==> src/rtl/id_ex_stage.sv <==
// ============================================================================
//  Module   : id_ex_stage
//  Purpose  : ID/EX pipeline register with MEM/WB operand forwarding,
//             WB write-through and single-bubble load-use hazard handling.
//  Revision : 1.0
// ============================================================================
`default_nettype none

module id_ex_stage #(
   parameter int DW = 32,
   parameter int RW = 5
) (
   input  logic          clk,
   input  logic          rst,
   input  logic          flush,
   input  logic          ext_stall,
   input  logic          id_valid,
   input  logic [5:0]    id_alu_op,
   input  logic [RW-1:0] id_rs,
   input  logic [RW-1:0] id_rt,
   input  logic [DW-1:0] id_rs_data,
   input  logic [DW-1:0] id_rt_data,
   input  logic          id_b_is_imm,
   input  logic [DW-1:0] id_imm,
   input  logic [4:0]    id_shamt,
   input  logic [4:0]    id_ins15_11,
   input  logic [RW-1:0] id_dest,
   input  logic          id_reg_write,
   input  logic          id_mem_read,
   input  logic          mem_reg_write,
   input  logic [RW-1:0] mem_dest,
   input  logic [DW-1:0] mem_data,
   input  logic          wb_reg_write,
   input  logic [RW-1:0] wb_dest,
   input  logic [DW-1:0] wb_data,
   output logic          ex_valid,
   output logic [5:0]    ex_alu_op,
   output logic [DW-1:0] ex_a,
   output logic [DW-1:0] ex_b,
   output logic [4:0]    ex_shamt,
   output logic [4:0]    ex_ins15_11,
   output logic [RW-1:0] ex_dest,
   output logic          ex_reg_write,
   output logic          ex_mem_read,
   output logic          load_use_stall
);

   logic          r_valid;
   logic [5:0]    r_alu_op;
   logic [RW-1:0] r_rs;
   logic [RW-1:0] r_rt;
   logic [DW-1:0] r_rs_val;
   logic [DW-1:0] r_rt_val;
   logic          r_b_is_imm;
   logic [DW-1:0] r_imm;
   logic [4:0]    r_shamt;
   logic [4:0]    r_ins15_11;
   logic [RW-1:0] r_dest;
   logic          r_reg_write;
   logic          r_mem_read;

   logic          w_load_use;
   logic [DW-1:0] w_rs_in;
   logic [DW-1:0] w_rt_in;
   logic [DW-1:0] w_a;
   logic [DW-1:0] w_rt_fwd;

   // A load in EX whose result is needed by decode cannot be forwarded yet.
   assign w_load_use = !flush && r_valid && r_mem_read && (r_dest != '0) && id_valid &&
                       ((id_rs == r_dest) || (!id_b_is_imm && (id_rt == r_dest)));

   // WB writes the register file in the same cycle decode reads it.
   assign w_rs_in = (wb_reg_write && (wb_dest != '0) && (wb_dest == id_rs)) ? wb_data : id_rs_data;
   assign w_rt_in = (wb_reg_write && (wb_dest != '0) && (wb_dest == id_rt)) ? wb_data : id_rt_data;

   always_ff @(posedge clk or posedge rst) begin
      if (rst) begin
         r_valid     <= 1'b0;
         r_alu_op    <= '0;
         r_rs        <= '0;
         r_rt        <= '0;
         r_rs_val    <= '0;
         r_rt_val    <= '0;
         r_b_is_imm  <= 1'b0;
         r_imm       <= '0;
         r_shamt     <= '0;
         r_ins15_11  <= '0;
         r_dest      <= '0;
         r_reg_write <= 1'b0;
         r_mem_read  <= 1'b0;
      end else if (flush || (!ext_stall && w_load_use)) begin
         r_valid     <= 1'b0;
         r_reg_write <= 1'b0;
         r_mem_read  <= 1'b0;
      end else if (!ext_stall) begin
         r_valid     <= id_valid;
         r_alu_op    <= id_alu_op;
         r_rs        <= id_rs;
         r_rt        <= id_rt;
         r_rs_val    <= w_rs_in;
         r_rt_val    <= w_rt_in;
         r_b_is_imm  <= id_b_is_imm;
         r_imm       <= id_imm;
         r_shamt     <= id_shamt;
         r_ins15_11  <= id_ins15_11;
         r_dest      <= id_dest;
         r_reg_write <= id_reg_write;
         r_mem_read  <= id_mem_read;
      end
   end

   // MEM is the younger producer, so it wins over WB.
   always_comb begin
      w_a = r_rs_val;
      if (mem_reg_write && (mem_dest != '0) && (mem_dest == r_rs))
         w_a = mem_data;
      else if (wb_reg_write && (wb_dest != '0) && (wb_dest == r_rs))
         w_a = wb_data;

      w_rt_fwd = r_rt_val;
      if (mem_reg_write && (mem_dest != '0) && (mem_dest == r_rt))
         w_rt_fwd = mem_data;
      else if (wb_reg_write && (wb_dest != '0) && (wb_dest == r_rt))
         w_rt_fwd = wb_data;
   end

   assign ex_valid       = r_valid;
   assign ex_alu_op      = r_alu_op;
   assign ex_a           = w_a;
   assign ex_b           = r_b_is_imm ? r_imm : w_rt_fwd;
   assign ex_shamt       = r_shamt;
   assign ex_ins15_11    = r_ins15_11;
   assign ex_dest        = r_dest;
   assign ex_reg_write   = r_reg_write & r_valid;
   assign ex_mem_read    = r_mem_read & r_valid;
   assign load_use_stall = w_load_use;

endmodule

`default_nettype wire

==> config.mk <==
export PLATFORM = asap7
export DESIGN_NAME = id_ex_stage
export DESIGN_NICKNAME = d
export VERILOG_FILES = /design/src/rtl/id_ex_stage.sv
export SDC_FILE = /design/constraint.sdc
export NUM_CORES = 1
export LEC_CHECK = 0
export BUFFER_PORTS_ARGS = -buffer_cell BUFx2_ASAP7_75t_R
export CORE_MARGIN = 1
export CORE_UTILIZATION = 50
export CORNER = BC
export CTS_CLUSTER_DIAMETER = 5
export DETAILED_ROUTE_END_ITERATION = 10
export PLACE_DENSITY = 0.82
export SKIP_CTS_REPAIR_TIMING = 1
export SYNTH_ARGS = -nofsm -noshare
export SYNTH_HDL_FRONTEND = slang
export SYNTH_SLANG_ARGS = --single-unit
==> constraint.sdc <==
# times in ps, capacitances in fF
create_clock -name clk -period 370 [get_ports clk]
set_input_delay 111 -clock clk [delete_from_list [all_inputs] [get_ports clk]]
set_output_delay 111 -clock clk [all_outputs]
set_load 5 [all_outputs]
==> metrics.md, run 1 <==
| Metric | Value |
|---|---|
| CP max stage cell | OR5x1 |
| Detailed-placement wirelength estimate | 3.232 mm |
| Clock Skews | 4.746 ps |
| Share of cells above drive strength 1 | 39.18% |
| Effective utilization at floorplan | 50.61% |
| 1st-iter DRT viols | 431 |
| Status | finished with violations |
| Critical Path Source Type | input pin |
| DIE HEIGHT | 18.90 um |
| Area of the multi-input gates | 74.58 um^2 |
| I/O Pins | 300 |
| Synth Warn # | 1 |
| Post-synthesis sequential area ratio | 34.79% |
| Inserted Diodes | 0 |
| Clock Latency Late Sink | 64 ps |
| Register area | 49.66 um^2 |
| Fin Setup TNS | -2159 ps |
| Crit path max-delay family | simple AND/OR/NAND/NOR gates |
| WS Path Type | in2out |
| Required @ worst endpoint | 259 ps |
| Clock-pin slew of the registers on the worst-case setup and hold paths | 14 ps |
| Setup ws final | -37.80 ps |
| Fin util | 64.41% |
| Total Routing Usage GR | 14.33% |
| Power Dens Cells | 10,880 nW/um^2 |
| Placer Congestion | 0.6174 |
| Crit. End Element | output port |
| Vias in the first global route | 11,754 |
| Top_reg_cell synth | DFFASRHQNx1 |
| Worst slew pin tran | 244.9 ps |
| WL M4 | 772 um |
| Violated checks | negative setup slack |
| Die boundary width | 18.90 um |
| Worst hold path cell count | 1 |
| Ys async rst share | 100.0% |
| Leakage | 0.09437 uW |
| Area grow syn2layout | 27.26% |
| CP cell instances | BUFx6f -> OR5x1 -> AND2x4 -> BUFx3 -> BUFx12f -> AO21x1 -> OA211x2 -> AOI21x1 -> BUFx3 |
| Cells after synthesis | 1,074 |
| Final net count | 1,709 |
| Mapped Area | 142.7 um^2 |
| Port Buffers | 299 |
| M3 wire length | 1.998 mm |
| CTS buffer count | 17 |
| Core area | 282.0 um^2 |
| CTS sink count | 131 |
| First-pass GRT wire length | 6.467 mm |
| Synthesized area per cell | 0.1329 um^2 |
| CTS max path bufs | 2 |
| Fillers | 1,440 |
| Final hold slack | 38.44 ps |
| CP bufs+invs | 4 |
| Yosys reg bits | 131 |
| M2 wire length | 1.360 mm |
| Worst slew margin | 23.48% |
| Drt pass-1 iters | 4 |
| Vias per Instance | 7.979 |
| Wire length per cell | 2.695 um |
| Max incr delay on CP | 42 ps |
| Max Slew Vio Count | 0 |
| HP Class | reg2reg |
| Stages on worst setup path | 9 |
| Fmax | 2452 MHz |
| Largest net degree at the start of global routing | 132 |
| DRC errors left | 0 |
| Detail Route Antenna Nets | 0 |
| CP Data Arrival Time | 297 ps |
| Min Clock Period, post-route | 407.8 ps |
| Reg-to-reg slack, setup | 55 ps |
| Grt total ovfl | 0 |
| Max FO, Critical Path | 19 |
| Pre-CTS setup slack | -41.67 ps |
| Critical path's most frequent cell | BUFx3 |
| Std cell rows | 62 |
| Root buffer cell | BUFx4 |
| Die Area | 357.1 um^2 |
| Peak supply drop | 4046 uV |
| Total of max-cap violations | 0 |
| H-Tree Depth | 4 |
| Path depth of the worst reg2reg path | 6 |
| Routed via count | 13,046 |
| RSZ-0062 raised after global routing | true |
| TritonCTS clock tree | done |
| Routed WL | 4.407 mm |
| Setup violations, final | 64 |
| Final Hold Vio Count | 0 |
| Count of different cell masters after synthesis | 31 |
| Final cycle utilization of the critical path | 110.2% |
final timing paths:
kind | startpoint | endpoint
max | wb_dest[4] | ex_a[12]
min reg2reg | ex_ins15_11[4] | ex_ins15_11[4]
min in group asynchronous | rst | r_rs_val[26]
max in group asynchronous | rst | r_imm[20]
max reg2reg | ex_dest[2] | r_rt_val[22]
min | ex_ins15_11[4] | ex_ins15_11[4]
kinds of logic after synthesis:
| family | synth area share, % |
|---|---|
| AO/OA/AOI/OAI | 38.32 |
| XOR/XNOR | 4.168 |
| buffers and inverters | 13.29 |
| flip-flops | 34.79 |
| other | 0.03064 |
| AND/OR/NAND/NOR | 9.397 |
flip-flops by register name (all words and copies together) (netlist names):
| signal | count |
|---|---|
| r_imm | 32 |
| r_rs_val | 32 |
| r_rt_val | 32 |
| ex_alu_op | 6 |
| ex_dest | 5 |
| ex_ins15_11 | 5 |
| ex_shamt | 5 |
| r_rs | 5 |
| r_rt | 5 |
| ex_valid | 1 |
| r_b_is_imm | 1 |
| r_mem_read | 1 |
| r_reg_write | 1 |
routing by layer:
layer,GRT usage [%],up-vias,part of all wire [%]
M1,-,4502,-
M2,31.92,6843,31
M3,26.53,1438,45
M4,6.625,249,18
M5,5.916,8,6.1
M6,0,6,0
M7,0,-,0.16
worst register-to-register path, stage delays in order (launching register included):
cell and delay [ps]:
DFFASRHQNx1 59, AND2x2 23, OR5x1 32, OA21x2 20, OR2x4 25, BUFx24 35
AOI22x1 104
through the flow:
step / instance area, um^2 / instances / total power (uW)
6_report: 181.7 / 1635 / 1976
5_1_grt: 181.7 / 1635 / 2022
4_1_cts: 176.4 / 1614 / 1916
3_5_place_dp: 170.9 / 1582 / 1329
3_3_place_gp: 170.9 / 1582 / 1322
2_1_floorplan: 148.8 / 1204 / 1138
cell usage in the layout (no fill, tap or decap), types with 4 or more instances in the layout:
master and count:
BUFx4f 5, NOR2x1 70, AO21x1 89, XOR2x2 12, OA21x2 33, BUFx2 225
BUFx10 16, INVx5 6, AOI22x1 128, OA211x2 86, DFFASRHQNx1 131, OR5x1 6
AO22x1 19, XNOR2x2 24, AND5x1 12, AND2x2 5, AO22x2 12, NAND2x1 4
AND3x1 35, BUFx3 101, AO221x1 31, AOI211x1 11, BUFx6f 45, INVx1 209
TIEHIx1 131, AOI21x1 32
layout make-up:
type                    instances  share of cell area (%)
clock inverters                11                  0.6983
multi-input cells             628                   41.05
flip-flops and latches        131                   27.34
repair buffers                379                   18.36
clock buffers                  21                   2.336
well taps                     124                   1.991
tie cells                     131                   3.154
inverters                     210                   5.073
Yosys cell counts (all sizes together), types with 12 or more instances:
cell type / n / area share (%)
AO21: 89 / 5.5
AND5: 12 / 0.98
OA21: 33 / 2.4
AND3: 35 / 2.1
AO221: 31 / 3.2
AO22: 31 / 2.8
NOR2: 71 / 4.4
XNOR2: 25 / 2.8
DFFASRHQN: 131 / 35
AOI22: 128 / 13
BUF: 104 / 6.9
XOR2: 12 / 1.3
INV: 210 / 6.4
OA211: 86 / 7.0
AOI21: 32 / 2.6
report_power, final:
part / internal, uW / switching (uW) / total (uW)
registers: 554 / 66.7 / 621
logic: 370 / 390 / 760
clock network: 342 / 253 / 595
(Power assumes the default switching activity.)
==> inputs of run 2 (changes only) <==
- ABC_AREA: not set -> 1
- CORE_UTILIZATION: 50 -> 51
- clock period: 370 -> 330 ps (I/O delays scaled with it)
==> run 2 against run 1 <==
Against the previous run: the run still ends with negative setup slack unresolved; final cell count grew 14%; routed wire length fell by 2.2%; setup slack got worse by 4.0 ps; clock power is 8.4% higher; sequential cell count is the same; worst hold slack better by 6.4 ps; die area increased by 9.0%; global-route usage shrank 1.2 points; largest cell class unchanged.
==> metrics.md, run 2 <==
| Metric | Value |
|---|---|
| Clock Latency Late Sink | 64 ps (about the same) |
| Min Clock Period, post-route | 371.8 ps |
| Reg2reg start | ex_dest[4] (was ex_dest[2]) |
| Ys async rst share | 100.0% (unchanged) |
| CTS max path bufs | 2 (unchanged) |
| Synth cell count leaders | OAI21x1, INVx1, DFFASRHQNx1 (was INVx1, DFFASRHQNx1, AOI22x1) |
| Register area | 49.66 um^2 (unchanged) |
| Die Area | 389.3 um^2 (was 357.1 um^2) |
| CP startpoint | wb_dest[1] (was wb_dest[4]) |
| Crit. End Element | output port (unchanged) |
| Post-synthesis sequential area ratio | 30.97% (was 34.79%) |
| Fillers | 1,494 (was 1,440) |
| CP Data Arrival Time | 273 ps (was 297 ps) |
| CTS buffer count | 17 (unchanged) |
| Area of the multi-input gates | 95.09 um^2 (was 74.58 um^2) |
| Placed Area | 194.7 um^2 (was 170.9 um^2) |
| Commonest cells after routing, fill and taps aside | OAI21x1, BUFx2, INVx1 (was BUFx2, INVx1, DFFASRHQNx1, TIEHIx1, AOI22x1) |
| Hold path start | id_shamt[3] (was ex_ins15_11[4]) |
| Biggest registers after layout | r_imm: 32 flops, r_rs_val: 32 flops, r_rt_val: 32 flops (unchanged) |
| Post-route cell area | 208.1 um^2 (was 181.7 um^2) |
| Final net count | 1,940 (was 1,709) |
| First-pass GRT wire length | 6.470 mm (was 6.467 mm) |
| Count of different cell masters after synthesis | 19 (was 31) |
| Max FO, Critical Path | 5 (was 19) |
| Yosys reg bits | 131 (unchanged) |
| Port Buffers | 299 (unchanged) |
| Share of the synthesized area in the top cell type | 32.96% (was 34.79%) |
| Most common cell in the netlist | OAI21x1 (was INVx1) |
| Placer Congestion | 0.5824 (was 0.6174) |
| 1st-iter DRT viols | 159 (was 431) |
| Share of cells above drive strength 1 | 30.10% (was 39.18%) |
| CTS sink count | 131 (unchanged) |
| Required @ worst endpoint | 231 ps (was 259 ps) |
| Grt total ovfl | 0 (unchanged) |
| Synthesized area per cell | 0.1261 um^2 (was 0.1329 um^2) |
| Worst slew margin | 42.77% (was 23.48%) |
| Root buffer cell | BUFx4 (unchanged) |
| CP bufs+invs | 4 (unchanged) |
| Max incr delay on CP | 29 ps (was 42 ps) |
| HP Class | in2reg (was reg2reg) |
| TritonCTS clock tree | done (unchanged) |
| Dominant cell type by area after synthesis | OAI21x1 (was DFFASRHQNx1) |
| Drt pass-1 iters | 4 (unchanged) |
| Cells after synthesis | 1,271 (was 1,074) |
| CP max stage cell | OR3x2 (was OR5x1) |
| Detail Route Antenna Nets | 0 (unchanged) |
| DIE HEIGHT | 19.73 um (was 18.90 um) |
| Ranking of synthesized cells by area | OAI21x1, DFFASRHQNx1, AOI21x1, INVx1, NAND2x1 (was DFFASRHQNx1, AOI22x1, OA211x2, INVx1, AO21x1) |
| Area grow syn2layout | 29.81% (was 27.26%) |
| Final Hold Vio Count | 0 (unchanged) |
| Most common cell after layout, fill and taps aside | OAI21x1 (was BUFx2) |
| Setup ws final | -41.77 ps (was -37.80 ps) |
| RSZ-0062 raised after global routing | true (unchanged) |
| H-Tree Depth | 4 (unchanged) |
| Peak supply drop | 4483 uV (was 4046 uV) |
| DRC errors left | 0 (unchanged) |
| Violated checks | negative setup slack (unchanged) |
| Total Routing Usage GR | 13.16% (was 14.33%) |
| Total of max-cap violations | 0 (unchanged) |
| Wire length per cell | 2.305 um (was 2.695 um) |
| Clock Skews | 5.639 ps (was 4.746 ps) |
| Crit path max-delay family | buffers and inverters (was simple AND/OR/NAND/NOR gates) |
| Leakage | 0.1136 uW (was 0.09437 uW) |
| WS Path Type | in2out (unchanged) |
| Detailed-placement wirelength estimate | 3.267 mm (was 3.232 mm) |
| Synth Warn # | 1 (unchanged) |
| Inserted Diodes | 0 (unchanged) |
| Setup violations, final | 64 (unchanged) |
| Std cell rows | 65 (was 62) |
| CP cell instances | BUFx2 -> XNOR2x2 -> OR3x2 -> OR2x6 -> BUFx6f -> BUFx12f -> OAI21x1 -> AOI21x1 -> BUFx3 (was BUFx6f -> OR5x1 -> AND2x4 -> BUFx3 -> BUFx12f -> AO21x1 -> OA211x2 -> AOI21x1 -> BUFx3) |
| Final cycle utilization of the critical path | 112.7% |
| Status | finished with violations (unchanged) |
| Vias in the first global route | 12,239 (was 11,754) |
| Power Dens Cells | 10,780 nW/um^2 (was 10,880 nW/um^2) |
| Die boundary width | 19.73 um (was 18.90 um) |
| Core area | 309.9 um^2 (was 282.0 um^2) |
| Routed WL | 4.312 mm (was 4.407 mm) |
| Mapped Area | 160.3 um^2 (was 142.7 um^2) |
| Critical Path Source Type | input pin (unchanged) |
| Dpl cells | 1,812 (was 1,582) |
| Clock-pin slew of the registers on the worst-case setup and hold paths | 15 ps (was 14 ps) |
| Fmax | 2690 MHz |
| Worst slew pin tran | 183.1 ps (was 244.9 ps) |
| Effective utilization at floorplan | 51.73% (was 50.61%) |
| Routed via count | 13,269 (was 13,046) |
| Max Slew Vio Count | 0 (unchanged) |
| Fin cells | 1,871 (was 1,635) |
| I/O Pins | 300 (unchanged) |
| Top_reg_cell synth | DFFASRHQNx1 (unchanged) |
| Vias per Instance | 7.092 (was 7.979) |
| Largest net degree at the start of global routing | 129 (was 132) |
[run 2: cell types whose count changed after synthesis, sizes merged, moves of 33 or more]
cell | previous run | this run
AOI22 | 128 | 0
AO21 | 89 | 0
NAND2 | 5 | 106
OA211 | 86 | 0
NAND3 | 2 | 40
OA21 | 33 | 0
OAI21 | 1 | 453
AOI21 | 32 | 98
[run 2: layer usage]
| metal | vias to the layer above | wire (um) | global-route usage [%] | part of all wire, % |
|---|---|---|---|---|
| M5 | 2 | 184 | 4.021 | 4.3 |
| M4 | 174 | 670 | 4.928 | 16 |
| M3 | 1114 | 2092 | 26.47 | 49 |
| M7 | - | 0 | 0 | 0 |
| M2 | 7114 | 1364 | 28.98 | 32 |
| M6 | 0 | 0 | 0 | 0 |
| M1 | 4865 | - | - | - |
[run 2: worst paths after layout]
kind                                  end  slack [ps]  depth (start not counted)
max                              ex_a[22]         -42                          9
min                           ex_shamt[3]          45                          3
max reg2reg                  r_rt_val[19]          64                          7
min reg2reg                  ex_alu_op[0]          45                          3
max in group asynchronous       r_imm[18]         190                          3
min in group asynchronous  ex_ins15_11[4]          53                          2
[run 2: cell families (layout without fill, tap and decap cells)]
logic type	after synthesis	after routing	synth area share, %
other	1	131	0.02728
buffers and inverters	338	678	11.19
xor gates and xnor gates	42	42	4.202
DFF	131	131	30.97
AOI/OAI and AO/OA	551	551	40.09
and+or+nand+nor	208	208	13.52
[run 2: metrics by stage]
| stage | worst slack (ps) | util (%) | hold slack, ps | TNS (ps) | total power [uW] |
|---|---|---|---|---|---|
| 2_1_floorplan | -24.23 | - | 43.94 | -1167 | 1317 |
| 3_3_place_gp | -36.25 | 62.82 | 44.51 | -1991 | 1539 |
| 3_5_place_dp | -36.99 | 62.82 | 44.94 | -2067 | 1549 |
| 4_1_cts | -41.58 | 64.44 | 43.52 | -2441 | 2189 |
| 5_1_grt | -49.38 | 67.16 | 41.75 | -2797 | 2307 |
| 6_report | -41.77 | 67.16 | 44.82 | -2318 | 2243 |
[run 2: final cells by class]
type / count / area share, %
Clock buffer: 21 / 1.990
Tap cell: 130 / 1.821
Sequential cell: 131 / 23.86
Inverter: 238 / 5.072
Tie cell: 131 / 2.753
Clock inverter: 10 / 0.4203
Multi-Input combinational cell: 801 / 45.69
Timing Repair Buffer: 409 / 18.39
[run 2: power by group]
part	total (uW)	internal, uW	switching [uW]
clock network	645	369	276
registers	613	568	45.1
logic	984	383	601
[run 2: worst register-to-register path: cells and delay by family, from the launching register on]
kind / cells / stage delay, ps
AO/OA/AOI/OAI: 3 / 101
flip-flops: 1 / 55
XOR/XNOR: 1 / 33
buffers and inverters: 1 / 32
AND/OR/NAND/NOR: 2 / 27
==> inputs of run 3 (changes only) <==
- CTS_BUF_LIST: not set -> BUFx4_ASAP7_75t_R BUFx8_ASAP7_75t_R
==> run 3 against run 2 <==
Against the previous run: global-route usage fell by 0.068 points; largest power group unchanged; clock skew barely moved; total power fell by 6.5%; die area did not move; clock power fell by 20%; sequential cell count did not move; via count fell by 1.3%; the run still ends with negative setup slack unresolved; clock-buffer cell count fell by 3.
==> metrics.md, run 3 (synthesized netlist as in run 2, its figures left out) <==
| Metric | Value |
|---|---|
| Status | finished with violations (unchanged) |
| Violated checks | negative setup slack (unchanged) |
| TritonCTS clock tree | done (unchanged) |
| Core area | 309.9 um^2 (unchanged) |
| Critical Path Source Type | input pin (unchanged) |
| Fmax | 2703 MHz (was 2690 MHz) |
| Effective utilization at floorplan | 51.73% (unchanged) |
| Min-Delay Endpoint | ex_alu_op[0] (was ex_shamt[3]) |
| CTS buffer count | 17 (unchanged) |
| Pre-CTS setup slack | -36.99 ps (unchanged) |
| Area grow syn2layout | 26.58% (was 29.81%) |
| Clock share of power | 24.7% (was 28.8%) |
| Share of cells above drive strength 1 | 28.37% (was 30.10%) |
| Biggest registers after layout | r_imm: 32 flops, r_rs_val: 32 flops, r_rt_val: 32 flops (unchanged) |
| Crit. End Element | output port (unchanged) |
| Total Routing Usage GR | 13.09% (was 13.16%) |
| Commonest cells after routing, fill and taps aside | OAI21x1, BUFx2, INVx1 (unchanged) |
| Final cycle utilization of the critical path | 112.1% (was 112.7%) |
| Reg2reg start | ex_dest[4] (unchanged) |
| CTS max path bufs | 2 (unchanged) |
| Largest net degree at the start of global routing | 129 (unchanged) |
| DIE HEIGHT | 19.73 um (unchanged) |
| Worst slew pin tran | 185.9 ps (was 183.1 ps) |
| I/O Pins | 300 (unchanged) |
| Hold path start | ex_alu_op[0] (was id_shamt[3]) |
| HP Class | reg2reg (was in2reg) |
| Port Buffers | 299 (unchanged) |
| Fin Setup TNS | -2109 ps (was -2318 ps) |
| Reg-to-reg slack, setup | 63 ps (was 64 ps) |
| Clock Skews | 5.598 ps (was 5.639 ps) |
| Total of max-cap violations | 0 (unchanged) |
| Routed WL | 4.208 mm (was 4.312 mm) |
| Std cell rows | 65 (unchanged) |
| Worst slew margin | 41.91% (was 42.77%) |
| Die Area | 389.3 um^2 (unchanged) |
| Final net count | 1,926 (was 1,940) |
| Drt pass-1 iters | 3 (was 4) |
| Max Slew Vio Count | 0 (unchanged) |
| Routed via count | 13,099 (was 13,269) |
| Setup ws final | -39.91 ps (was -41.77 ps) |
| CP Data Arrival Time | 271 ps (was 273 ps) |
| Fillers | 1,535 (was 1,494) |
| First-pass GRT wire length | 6.446 mm (was 6.470 mm) |
| Die boundary width | 19.73 um (unchanged) |
| Sw Pwr | 901.5 uW (was 922.3 uW) |
| Power Dens Cells | 10,330 nW/um^2 (was 10,780 nW/um^2) |
| Required @ worst endpoint | 231 ps (about the same) |
| Uppermost layer routed | M5 |
| Min Clock Period, post-route | 369.9 ps (was 371.8 ps) |
| H-Tree Depth | 4 (unchanged) |
| Comb pwr share | 46.1% (was 43.9%) |
| Most common cell after layout, fill and taps aside | OAI21x1 (unchanged) |
| Root buffer cell | BUFx4 (unchanged) |
| M2 wire length | 1.369 mm (was 1.364 mm) |
| 1st-iter DRT viols | 150 (was 159) |
| Leakage | 0.1059 uW (was 0.1136 uW) |
| Final Hold Vio Count | 0 (unchanged) |
| Peak supply drop | 4358 uV (was 4483 uV) |
| Clock Latency Late Sink | 61 ps (was 64 ps) |
| WS Path Type | in2out (unchanged) |
| Worst hold path cell count | 3 (unchanged) |
| Capturing point of the worst reg2reg path | r_rt_val[13] (was r_rt_val[19]) |
| Placer Congestion | 0.5824 (unchanged) |
| CTS sink count | 131 (unchanged) |
| Vias per Instance | 7.054 (was 7.092) |
| Wire length per cell | 2.266 um (was 2.305 um) |
| Grt total ovfl | 0 (unchanged) |
| Clock-pin slew of the registers on the worst-case setup and hold paths | 13 ps (was 15 ps) |
| Inserted Diodes | 0 (unchanged) |
| Vias in the first global route | 12,236 (was 12,239) |
| DRC errors left | 0 (unchanged) |
| Detail Route Antenna Nets | 0 (unchanged) |
| Pint | 1196 uW (was 1320 uW) |
| WL M4 | 630 um (was 670 um) |
| Setup violations, final | 64 (unchanged) |
| RSZ-0062 raised after global routing | true (unchanged) |
| Detailed-placement wirelength estimate | 3.267 mm (unchanged) |
| Sequential Power Share | 29.2% (was 27.4%) |
| M3 wire length | 2.022 mm (was 2.092 mm) |
| Switching Share | 42.99% (was 41.13%) |
| Max FO, Critical Path | 15 (was 5) |
| Path depth of the worst reg2reg path | 7 (unchanged) |
==> run 3: area by class of cell <==
cell class	instances	area (um^2)	area share, %
clock buffers	18	3.003	1.480
clock inverters	13	1.050	0.5173
inverters	238	10.54	5.194
multi-input cells	801	93.90	46.27
flip-flops and latches	131	49.66	24.47
well taps	130	3.791	1.868
tie cells	131	5.730	2.823
repair buffers	395	35.27	17.38
==> run 3: worst max-delay path by stage <==
stage | from | endpoint | slack [ps] | cells after the start
2_1_floorplan | wb_dest[2] | ex_b[21] | -24 | 8
3_3_place_gp | mem_dest[4] | ex_a[18] | -36 | 9
3_5_place_dp | wb_dest[1] | ex_a[13] | -37 | 10
4_1_cts | r_rt[1] | ex_b[13] | -38 | 8
5_1_grt | r_rt[1] | ex_b[11] | -46 | 9
6_report | wb_dest[2] | ex_b[9] | -40 | 10
==> run 3: per-layer routing <==
layer / GRT usage, % / vias up
M5: 3.611 / 0
M6: 0 / 0
M1: - / 4838
M7: 0 / -
M3: 26.29 / 1030
M2: 28.96 / 7050
M4: 5.210 / 181
==> run 3: through the flow <==
stage	total power, uW	instance area (um^2)	std cells	hold slack (ps)	utilization, %
after global placement	1539	194.7	1812	44.51	62.82
after CTS	2062	198.7	1843	45.19	64.13
final	2097	202.9	1857	44.91	65.49
after floorplan	1317	167.4	1401	43.94	-
after global routing	2162	202.9	1857	44.78	65.49
after detailed placement	1549	194.7	1812	44.94	62.82
==> run 3: worst max-delay path, stage by stage <==
cell     delay (ps)
BUFx2            16
OR2x2            19
OAI21x1          16
BUFx6f           17
NOR2x2           11
BUFx12f          19
NAND3x1          18
AOI21x1          10
OAI21x1          10
BUFx2            21
==> run 3: power groups by stage <==
| stage | logic, uW | clock network (uW) | registers [uW] |
|---|---|---|---|
| after detailed placement | 926 | 0 | 624 |
| after global placement | 917 | 0 | 622 |
| after global routing | 1010 | 539 | 616 |
| after CTS | 927 | 521 | 613 |
| final | 966 | 519 | 613 |
| after floorplan | 698 | 0 | 619 |
